[config.mk]
export PLATFORM = asap7
export DESIGN_NAME = multu_seq_ctrl
export DESIGN_NICKNAME = d
export VERILOG_FILES = /design/src/rtl/multu_seq_ctrl.sv
export SDC_FILE = /design/constraint.sdc
export NUM_CORES = 1
export LEC_CHECK = 0
export ABC_CLOCK_PERIOD_IN_PS = 470
export BUFFER_PORTS_ARGS = -buffer_cell BUFx3_ASAP7_75t_R
export CORE_AREA = 1 1 16.7 16.9
export CORNER = BC
export CTS_CLUSTER_SIZE = 12
export DETAILED_ROUTE_END_ITERATION = 16
export DIE_AREA = 0 0 17.7 17.9
export PLACE_DENSITY = 0.91
export SETUP_SLACK_MARGIN = 10.0
export SLEW_MARGIN = 20
export SYNTH_ARGS = -nofsm -noshare
export SYNTH_HDL_FRONTEND = slang
export SYNTH_SLANG_ARGS = --single-unit
[constraint.sdc]
# times in ps, capacitances in fF
create_clock -name clk_i -period 470 [get_ports clk_i]
set_input_delay 23.5 -clock clk_i [delete_from_list [all_inputs] [get_ports clk_i]]
set_output_delay 23.5 -clock clk_i [all_outputs]
set_load 2 [all_outputs]
[src/rtl/multu_seq_ctrl.sv]
// Iterative shift-add MULTU sequencer that owns the HI/LO registers.
// Asserts stall while a multiply is in flight and the current instruction needs HI/LO or the multiplier.
module multu_seq_ctrl #(
    parameter int WIDTH = 32
) (
    input  logic             clk_i,
    input  logic             reset_i,
    input  logic             start_i,
    input  logic             mf_req_i,
    input  logic             hi_lo_i,
    input  logic [WIDTH-1:0] op_a_i,
    input  logic [WIDTH-1:0] op_b_i,
    output logic [WIDTH-1:0] mf_data_o,
    output logic             stall_o,
    output logic             busy_o,
    output logic             done_o
);

    localparam int CNT_W = (WIDTH > 1) ? $clog2(WIDTH) : 1;
    localparam logic [CNT_W-1:0] CNT_LAST = CNT_W'(WIDTH - 1);

    typedef enum logic [1:0] {
        S_IDLE,
        S_RUN,
        S_DONE
    } state_t;

    state_t               state_q, state_d;
    logic [WIDTH-1:0]     mcand_q, mcand_d;
    logic [2*WIDTH-1:0]   prod_q, prod_d;
    logic [CNT_W-1:0]     cnt_q, cnt_d;
    logic [WIDTH-1:0]     hi_q, hi_d;
    logic [WIDTH-1:0]     lo_q, lo_d;
    logic                 done_q, done_d;
    logic [WIDTH:0]       sum;

    // The carry out of the partial-product add is kept and shifted into the top of prod.
    assign sum = {1'b0, prod_q[2*WIDTH-1:WIDTH]}
               + {1'b0, (prod_q[0] ? mcand_q : {WIDTH{1'b0}})};

    always_ff @(posedge clk_i) begin
        if (reset_i) begin
            state_q <= S_IDLE;
            mcand_q <= '0;
            prod_q  <= '0;
            cnt_q   <= '0;
            hi_q    <= '0;
            lo_q    <= '0;
            done_q  <= 1'b0;
        end else begin
            state_q <= state_d;
            mcand_q <= mcand_d;
            prod_q  <= prod_d;
            cnt_q   <= cnt_d;
            hi_q    <= hi_d;
            lo_q    <= lo_d;
            done_q  <= done_d;
        end
    end

    always_comb begin
        state_d = state_q;
        mcand_d = mcand_q;
        prod_d  = prod_q;
        cnt_d   = cnt_q;
        hi_d    = hi_q;
        lo_d    = lo_q;
        done_d  = 1'b0;
        case (state_q)
            S_IDLE: begin
                if (start_i) begin
                    mcand_d = op_a_i;
                    prod_d  = {{WIDTH{1'b0}}, op_b_i};
                    cnt_d   = '0;
                    state_d = S_RUN;
                end
            end
            S_RUN: begin
                prod_d = {sum, prod_q[WIDTH-1:1]};
                cnt_d  = cnt_q + CNT_W'(1);
                if (cnt_q == CNT_LAST) begin
                    state_d = S_DONE;
                end
            end
            S_DONE: begin
                hi_d    = prod_q[2*WIDTH-1:WIDTH];
                lo_d    = prod_q[WIDTH-1:0];
                done_d  = 1'b1;
                state_d = S_IDLE;
            end
            default: begin
                state_d = S_IDLE;
            end
        endcase
    end

    // A held multu or mf read only waits while the sequencer is not idle.
    assign busy_o    = (state_q != S_IDLE);
    assign stall_o   = busy_o & (start_i | mf_req_i);
    assign done_o    = done_q;
    assign mf_data_o = hi_lo_i ? lo_q : hi_q;

endmodule

==> flow_summary.json, run 1 <==
{
  "status": "finished clean",
  "path_cells": "OR3x1, INVx1, FAx1, NOR3x1, AO221x1, AO31x2, AO22x2, AO32x1, AO21x1, AO221x1, XOR2x2, AO32x1",
  "grt_util_m2_pct": 24.7,
  "holdWs_ps": 2.70,
  "drt_iter0_markers": 335,
  "critical_path_arrival_ps": 420,
  "fp.dieW_um": 17.7,
  "clock_sinks": 168,
  "synth_common_cells": "168 x DFFHQNx1, 144 x NAND2x1, 134 x OA211x2, 121 x INVx1, 88 x BUFx2",
  "grt_usage_pct": 11.3,
  "path_class": "reg -> reg",
  "postSynthAreaPerCell_um2": 0.128,
  "setup-tns-final_ps": 0,
  "cts-root-buf": "BUFx4",
  "place_congestion": 0.576,
  "slowest_delay_ps": 70,
  "netlist-cell-type-count": 47,
  "nNetsFinal": 1393,
  "min_path_type": "in -> reg",
  "drive_above_1_share_pct": 47.0,
  "die_y_um": 17.9,
  "cts_buffers": 17,
  "ys_seq_area_share_pct": 33.8,
  "ios": 104,
  "clk_pin_slew_worst_paths_ps": 15,
  "cts_resized": 0,
  "slew_violations": 0,
  "io_buffer_count": 103,
  "synth_ff_type": "DFFHQNx1",
  "grt_pass1_vias": 10400,
  "cp_data_required_time_ps": 522,
  "cts_tree": "built",
  "synth_top_cell_by_area": "DFFHQNx1",
  "drt_pre_antenna_iters": 4,
  "setup_violations": 0,
  "maxCapViolCount": 0,
  "grt_setup_unrepaired": "no",
  "yosys_warnings": 1,
  "synth.area.top_cells": "DFFHQNx1 34%, OA211x2 11%, NAND2x1 8.7%",
  "critPathMaxFanout": 15,
  "vdd_ir_drop_max_mv": 4.00,
  "syn_nets": 1199,
  "drc": 0,
  "initial_utilization_pct": 59.1,
  "ys_seq_elements": 168,
  "use_m3_pct": 24.6,
  "critPathSlowestCell": "DFFHQNx2",
  "p_leak_uw": 0.109,
  "cp-start-kind": "register",
  "tightest_slew_ps": 208,
  "skew_ps": 4.74,
  "routed_via_density": 7.64,
  "diodes": 0,
  "min_period_ps": 368,
  "routed_wl_um": 2980,
  "netlist_instances": 1129,
  "grt_pass1_wl_um": 4830,
  "total_power_uw": 1340,
  "ant_nets": 0,
  "fin_cells": 1452,
  "end_kind": "register",
  "synth_area_um2": 145,
  "grt_max_degree": 130,
  "row_count": 58,
  "post-route-period-util_pct": 78.2,
  "die-area_um2": 317,
  "synth_top_area_share_pct": 33.8,
  "vias": 11100,
  "clock_latency_ps": 64,
  "htree_levels": 4,
  "hpwl_um": 1950,
  "fmax_mhz": 2720,
  "ctsLongestPathBuffers": 2,
  "hold_violations": 0,
  "grt_most_used_layer": "M2",
  "core_um2": 245,
  "grt_use_m4_pct": 2.61,
  "area_growth_pct": 16.1,
  "overflow": 0,
  "relSlewSlack_pct": 34.9,
  "wl_per_cell_um": 2.06,
  "yosysMostFrequentCell": "DFFHQNx1",
  "power_density_nw_per_um2": 7940,
  "dp.cells": 1262,
  "async_reset_ff_share_pct": 0
}
cells by family after synthesis:
logic type               after synthesis  share of synthesized area, %
AO/OA/AOI/OAI                        373                          30.6
XOR/XNOR                              60                          6.70
adder cells (fa/ha/maj)               18                          1.68
buffers and inverters                217                          9.02
flip-flops                           168                          33.8
AND/OR/NAND/NOR                      293                          18.2
registers in the layout (all words and copies together) (netlist names):
register	count
hi_q	32
cnt_q	5
state_q	2
prod_q	64
done_o	1
lo_q	32
mcand_q	32
layer usage:
layer / share of wire [%] / vias to the layer above / wire, µm
M7: 0 / - / 0
M6: 0 / 0 / 0
M5: 3.2 / 0 / 96
M4: 11 / 114 / 317
M3: 53 / 766 / 1570
M2: 34 / 5901 / 1000
M1: - / 4317 / -
power by group:
group	switching [µW]	leakage [µW]	total, µW	internal [µW]
Sequential	30.4	0.0275	596	565
Clock	251	0.00515	520	269
Combinational	104	0.0764	221	117
cells in the final DEF (no fill, tap or decap), types with 3 or more instances in the layout:
cell type / n
OR4x1: 3
BUFx10: 16
AO32x1: 41
OA211x2: 134
NAND2x1: 142
XNOR2x1: 3
MAJx2: 17
XNOR2x2: 29
INVx3: 3
XOR2x2: 25
NOR2x1: 43
OR3x1: 16
BUFx2: 158
AOI21x1: 7
AND3x1: 22
DFFHQNx1: 167
XOR2x1: 3
AND2x2: 25
AO21x2: 3
INVx8: 3
AND4x1: 6
AO31x2: 3
AO221x1: 7
INVx1: 120
BUFx3: 111
AOI211x1: 35
INVx6: 4
OA21x2: 48
OAI21x1: 11
OAI22x1: 7
OR2x2: 23
AO21x1: 64
critical path: cells and delay by family (launching register included):
family	cells	cell delay (ps)
compound gates	7	168
flops	1	70
simple gates	2	44
fa+ha+maj	1	39
xor+xnor	1	24
buf+inv	1	11
metrics by stage:
stage | setup WS, ps | area [µm²] | utilization (%)
after floorplan | 43.4 | 145 | -
after global placement | 111 | 151 | 61.4
after detailed placement | 104 | 151 | 61.4
after CTS | 104 | 168 | 68.3
after global routing | 90.4 | 168 | 68.6
final | 102 | 168 | 68.6
layout make-up:
type                    count  area [µm²]
multi-input cells         744        83.0
well taps                 116        3.38
flip-flops and latches    168        49.0
repair buffers            270        21.4
fillers                  1145        76.9
clock buffers              19        4.04
inverters                 122        5.37
clock inverters            13        2.14
worst paths after layout:
kind | end | slack, ps | cells after the start | startpoint
min reg2reg | prod_q[1] | 44 | 1 | prod_q[1]
max reg2reg | prod_q[61] | 102 | 12 | prod_q[0]
min | mcand_q[9] | 3 | 4 | op_a_i[9]
max | prod_q[61] | 102 | 12 | prod_q[0]
repair_timing:
| item | 4_1_cts | 5_1_grt |
|---|---|---|
| hold buffers | 147 | 11 |
| endpoints found under the hold margin | 66 | 11 |
| setup buffers | 0 | 0 |
No activity file was read; power rests on OpenSTA's default activity.
==> run 2: changes to the inputs <==
Settings changed: ABC_CLOCK_PERIOD_IN_PS 470 to 310, CORE_AREA 1 1 16.7 16.9 to 1 1 17.4 17.6, DIE_AREA 0 0 17.7 17.9 to 0 0 18.4 18.6, PLACE_DENSITY 0.91 to 0.88.
Clock period 470 ps to 310 ps, I/O delays scaled along.
==> run 2 against run 1 <==
Against the previous run:
- the run now ends with negative setup slack unresolved
- sequential power is 51% higher
- die area rose by 8.0%
- non-clock buffer count up 61
- total power increased by 50%
- critical endpoint unchanged
- largest cell class unchanged
- highest routed layer unchanged
==> flow_summary.json, run 2 (synthesis gave the netlist of run 1 again) <==
{
  "regToRegSetupSlack_ps": -7,
  "setup-tns-final_ps": -16.1,
  "grt_max_degree": 130,
  "ios": 104,
  "min_period_ps": 317,
  "end_kind": "register",
  "r2r-end": "prod_q[61]",
  "path_cells": "OR3x1, INVx2, FAx1, BUFx3, AOI221x1, AO221x1, AO31x2, AO22x2, AO32x1, AO21x2, AO221x1, XOR2x2, AO32x1",
  "cp_data_required_time_ps": 365,
  "cts_tree": "built",
  "vdd_ir_drop_max_mv": 6.38,
  "reg2regPathDepth": 13,
  "mostFrequentLayoutCells": "167 x DFFHQNx1, 161 x BUFx2, 160 x BUFx3",
  "critPathMaxFanout": 4,
  "core_um2": 269,
  "drive_above_1_share_pct": 49.7,
  "grt_pass1_wl_um": 5020,
  "die_y_um": 18.6,
  "slowest_delay_ps": 46,
  "clock_latency_ps": 66,
  "io_buffer_count": 103,
  "setup_violations": 4,
  "row_count": 61,
  "grt_setup_unrepaired": "yes",
  "slew_violations": 0,
  "grt_pass1_vias": 10800,
  "drt_iter0_markers": 352,
  "fin_cells": 1519,
  "drt_pre_antenna_iters": 5,
  "area_growth_pct": 20.3,
  "ctsLongestPathBuffers": 2,
  "p_leak_uw": 0.116,
  "cp-start-kind": "register",
  "cts-root-buf": "BUFx4",
  "post-route-util_pct": 64.7,
  "clock_sinks": 168,
  "routed_via_density": 7.51,
  "grt_usage_pct": 11.0,
  "largest_reg_flops": 64,
  "fp.dieW_um": 18.4,
  "min_path_type": "in -> reg",
  "holdWs_ps": 3.09,
  "min-delay-start": "op_b_i[28]",
  "hpwl_um": 2090,
  "initial_utilization_pct": 53.8,
  "critical_path_arrival_ps": 372,
  "setup_slack_ps": -7.08,
  "routed_wl_um": 3130,
  "fmax_mhz": 3150,
  "crit_family": "compound AO/OA/AOI/OAI gates",
  "wl_per_cell_um": 2.06,
  "diodes": 0,
  "largest-register": "prod_q",
  "hold_violations": 0,
  "cp.buffers_inverters": 2,
  "status": "finished with violations",
  "tightest_slew_ps": 195,
  "htree_levels": 4,
  "nNetsFinal": 1454,
  "path_class": "reg -> reg",
  "maxCapViolCount": 0,
  "power_density_nw_per_um2": 11500,
  "dp.cells": 1317,
  "cts_buffers": 17,
  "min_path_cells": 6,
  "overflow": 0,
  "cp-startpoint": "prod_q[0]",
  "layout_commonest_cell": "DFFHQNx1",
  "hold_end": "prod_q[28]",
  "ant_nets": 0,
  "r2r_start": "prod_q[0]",
  "relSlewSlack_pct": 39.1,
  "die-area_um2": 342,
  "skew_ps": 4.40,
  "vias": 11400,
  "clk_pin_slew_worst_paths_ps": 16,
  "critPathSlowestCell": "DFFHQNx2",
  "drc": 0,
  "place_ws_ps": -15.0,
  "failed_checks": "negative setup slack",
  "post-route-period-util_pct": 102,
  "place_congestion": 0.590
}
[run 2: cell count changes in the layout (fill, tap and decap cells not counted), sizes merged]
cell,previous run,this run
BUF,289,351
INV,132,130
CKINVDC,3,4
[run 2: layer usage]
| layer | share of wire (%) | routed length [µm] | GRT usage (%) |
|---|---|---|---|
| M7 | 0 | 0 | 0 |
| M6 | 0 | 0 | 0 |
| M5 | 3.5 | 111 | 3.38 |
| M4 | 9.3 | 290 | 2.12 |
| M3 | 53 | 1670 | 24.1 |
| M2 | 34 | 1060 | 23.5 |
[run 2: tightest hold or removal path: stages]
cell and delay, ps:
BUFx2 11, BUFx3 11, BUFx2 12, NAND2x1 7
OA211x2 17, AOI211x1 7
[run 2: what timing repair did]
action / 4_1_cts / 5_1_grt
hold buffers: 160 / 0
setup endpoints to repair: 17 / 14
endpoints found under the hold margin: 67 / 0
gates resized for setup: 10 / 3
gates cloned: 0 / 2
setup buffers: 3 / 5
pin swaps: 12 / 11
[run 2: how the worst max path moves through the flow]
| stage | end | slack (ps) | cells past startpoint |
|---|---|---|---|
| final | prod_q[61] | -7 | 13 |
| after global placement | prod_q[62] | -11 | 12 |
| after global routing | prod_q[61] | -15 | 13 |
| after floorplan | prod_q[61] | -75 | 17 |
| after detailed placement | prod_q[62] | -15 | 12 |
| after CTS | prod_q[61] | -1 | 13 |
[run 2: through the flow]
step	total power [µW]	instance area [µm²]
final	2000	174
after global routing	2040	174
after CTS	1990	174
after detailed placement	1220	155
after global placement	1220	155
after floorplan	1170	145
[run 2: power breakdown]
part | internal [µW] | leakage [µW] | switching [µW]
Clock | 371 | 0.00464 | 368
Combinational | 192 | 0.0840 | 167
Sequential | 857 | 0.0275 | 42.1
[run 2: layout make-up]
class,instances,area [µm²]
repair buffers,331,27.4
clock inverters,12,2.16
well taps,122,3.56
flip-flops and latches,168,49.0
fillers,1271,95.1
clock buffers,20,3.79
inverters,122,5.38
multi-input cells,744,83.1
==> run 3: changes to the inputs <==
Settings changed: ABC_AREA set to 1, CORE_AREA 1 1 17.4 17.6 to 1 1 18 18.2, DIE_AREA 0 0 18.4 18.6 to 0 0 19 19.2, PLACE_DENSITY 0.88 to 0.89, SLEW_MARGIN 20 to unset.
==> run 3 against run 2 <==
Against the previous run:
- the run now ends clean
- sequential power fell by 3.1%
- clock power rose by 2%
- critical path type unchanged
- synthesized area rose by 8.3%
- global-route usage rose by 0.83 points
- critical endpoint is now prod_q[46]
- non-clock buffer count fell by 34
- count of clock-buffer cells in the layout fell by 1
- critical path depth fell by 6
- largest power group unchanged
- die area rose by 6.6%
- utilization fell by 0.47 points
- combinational power fell by 23%
- flip-flop and latch count did not move
- total power fell by 4.7%
==> flow_summary.json, run 3 <==
{
  "cts_setup_buffers": 0,
  "die_y_um": 19.2,
  "yosys_warnings": 1,
  "nNetsFinal": 1645,
  "setup-tns-final_ps": 0,
  "path_cells": "INVx1, NOR2x1, AO21x1, NOR2x1, BUFx6f, INVx1, OAI22x1",
  "holdWs_ps": 2.84,
  "min_period_ps": 296,
  "fmax_mhz": 3380,
  "initial_utilization_pct": 54.4,
  "slew_violations": 0,
  "path_class": "reg -> reg",
  "drt_iter0_markers": 289,
  "grt_pass1_vias": 11300,
  "end_kind": "register",
  "setup_violations": 0,
  "largest_reg_flops": 64,
  "hold_violations": 0,
  "min_path_type": "in -> reg",
  "drc": 0,
  "diodes": 0,
  "overflow": 0,
  "postSynthAreaPerCell_um2": 0.119,
  "grt_setup_unrepaired": "no",
  "p_leak_uw": 0.120,
  "synth_common_cells": "197 x INVx1, 168 x DFFHQNx1, 166 x NAND2x1, 144 x NOR2x1, 109 x AO21x1",
  "grt_usage_pct": 11.8,
  "wl_per_cell_um": 2.07,
  "cts_buffers": 17,
  "fin_cells": 1714,
  "async_reset_ff_share_pct": 0,
  "relSlewSlack_pct": 49.9,
  "critPathSlowestCell": "INVx1",
  "routed_via_density": 7.10,
  "grt_max_degree": 65,
  "ys_seq_area_share_pct": 31.2,
  "tightest_slew_ps": 160,
  "clk_pin_slew_worst_paths_ps": 14,
  "power_density_nw_per_um2": 10300,
  "slowest_delay_ps": 60,
  "row_count": 63,
  "drt_pre_antenna_iters": 4,
  "cp-start-kind": "register",
  "critical_path_arrival_ps": 344,
  "layout_commonest_cell": "INVx1",
  "area_growth_pct": 18.1,
  "maxCapViolCount": 0,
  "multi_input_area_um2": 93.6,
  "ys_seq_elements": 168,
  "clock_latency_ps": 66,
  "vias": 12200,
  "mostFrequentLayoutCells": "196 x INVx1, 179 x BUFx2, 167 x DFFHQNx1",
  "synth.area.top_cells": "DFFHQNx1 31%, NAND2x1 9.3%, NOR2x1 8.0%",
  "fillCellCount": 1173,
  "synth_top_area_share_pct": 31.2,
  "fp.dieW_um": 19,
  "post-route-period-util_pct": 95.4,
  "skew_ps": 6.66,
  "htree_levels": 4,
  "synth_top_cell_by_area": "DFFHQNx1",
  "ios": 104,
  "status": "finished clean",
  "core_um2": 288,
  "syn_nets": 1394,
  "netlist_instances": 1324,
  "synth_area_um2": 157,
  "critPathMaxFanout": 57,
  "grt_pass1_wl_um": 5540,
  "synth_ff_type": "DFFHQNx1",
  "clock_sinks": 168,
  "largest-register": "prod_q",
  "netlist-cell-type-count": 30,
  "io_buffer_count": 103,
  "ctsLongestPathBuffers": 2,
  "seqCellArea_um2": 49.0,
  "cts_tree": "built",
  "hpwl_um": 2430,
  "cp_data_required_time_ps": 358,
  "post-route-util_pct": 64.3,
  "ant_nets": 0,
  "dp.cells": 1503,
  "yosysMostFrequentCell": "INVx1",
  "die-area_um2": 365,
  "drive_above_1_share_pct": 35.8,
  "place_congestion": 0.595,
  "cts-root-buf": "BUFx4",
  "routed_wl_um": 3550,
  "vdd_ir_drop_max_mv": 4.34
}
## run 3: per-stage QoR
stage	setup slack, ps	area [µm²]	power (µW)
floorplan	36.6	157	1070
global placement	34.1	166	1110
detailed placement	31.3	166	1110
CTS	31.7	184	1890
global route	14.7	185	1940
finish	14.1	185	1900
## run 3: final cells by class
type,count,share of cell area (%)
well taps,126,1.98
clock buffers,19,2.01
flip-flops and latches,168,26.4
inverters,204,4.88
clock inverters,13,1.38
multi-input cells,887,50.5
repair buffers,297,12.8
## run 3: cell families (layout without fill, tap and decap cells)
kind of cell	count (synthesis)	count (layout)	share of synthesized area, %
AO/OA/AOI/OAI	381	381	26.8
XOR/XNOR	45	45	4.61
adder cells (fa/ha/maj)	1	1	0.130
buffers and inverters	269	533	9.20
flip-flops	168	168	31.2
AND/OR/NAND/NOR	460	460	28.1
## run 3: worst paths after layout
path / start / to / slack [ps] / cells after the start
max reg2reg: state_q[1] / prod_q[46] / 14 / 7
min reg2reg: prod_q[32] / prod_q[32] / 35 / 1
min: op_a_i[18] / mcand_q[18] / 3 / 5
max: state_q[1] / prod_q[46] / 14 / 7
## run 3: timing repair
item | in CTS | in global routing
hold buffers | 167 | 12
endpoints found under the hold margin | 65 | 12
resized for setup | 0 | 0
## run 3: layer usage
metal	wire length, µm	track usage, %	part of all wire [%]	vias up
M1	-	-	-	4764
M2	1210	24.9	34	6558
M3	1910	26.7	54	745
M4	318	2.18	9.0	109
M5	108	3.02	3.0	0
M6	0	0	0	0
M7	0	0	0	-
## run 3: worst max-delay path: cells and delay by family (launching register included)
family	cells	cell delay [ps]
AOI/OAI and AO/OA	2	59
buffers and inverters	3	101
and+or+nand+nor	2	40
DFF	1	48
## run 3: power breakdown
part / switching [µW] / internal [µW] / leakage (µW)
Sequential: 19.8 / 851 / 0.0276
Clock: 383 / 374 / 0.00481
Combinational: 138 / 139 / 0.0880
Total: 541 / 1360 / 0.120
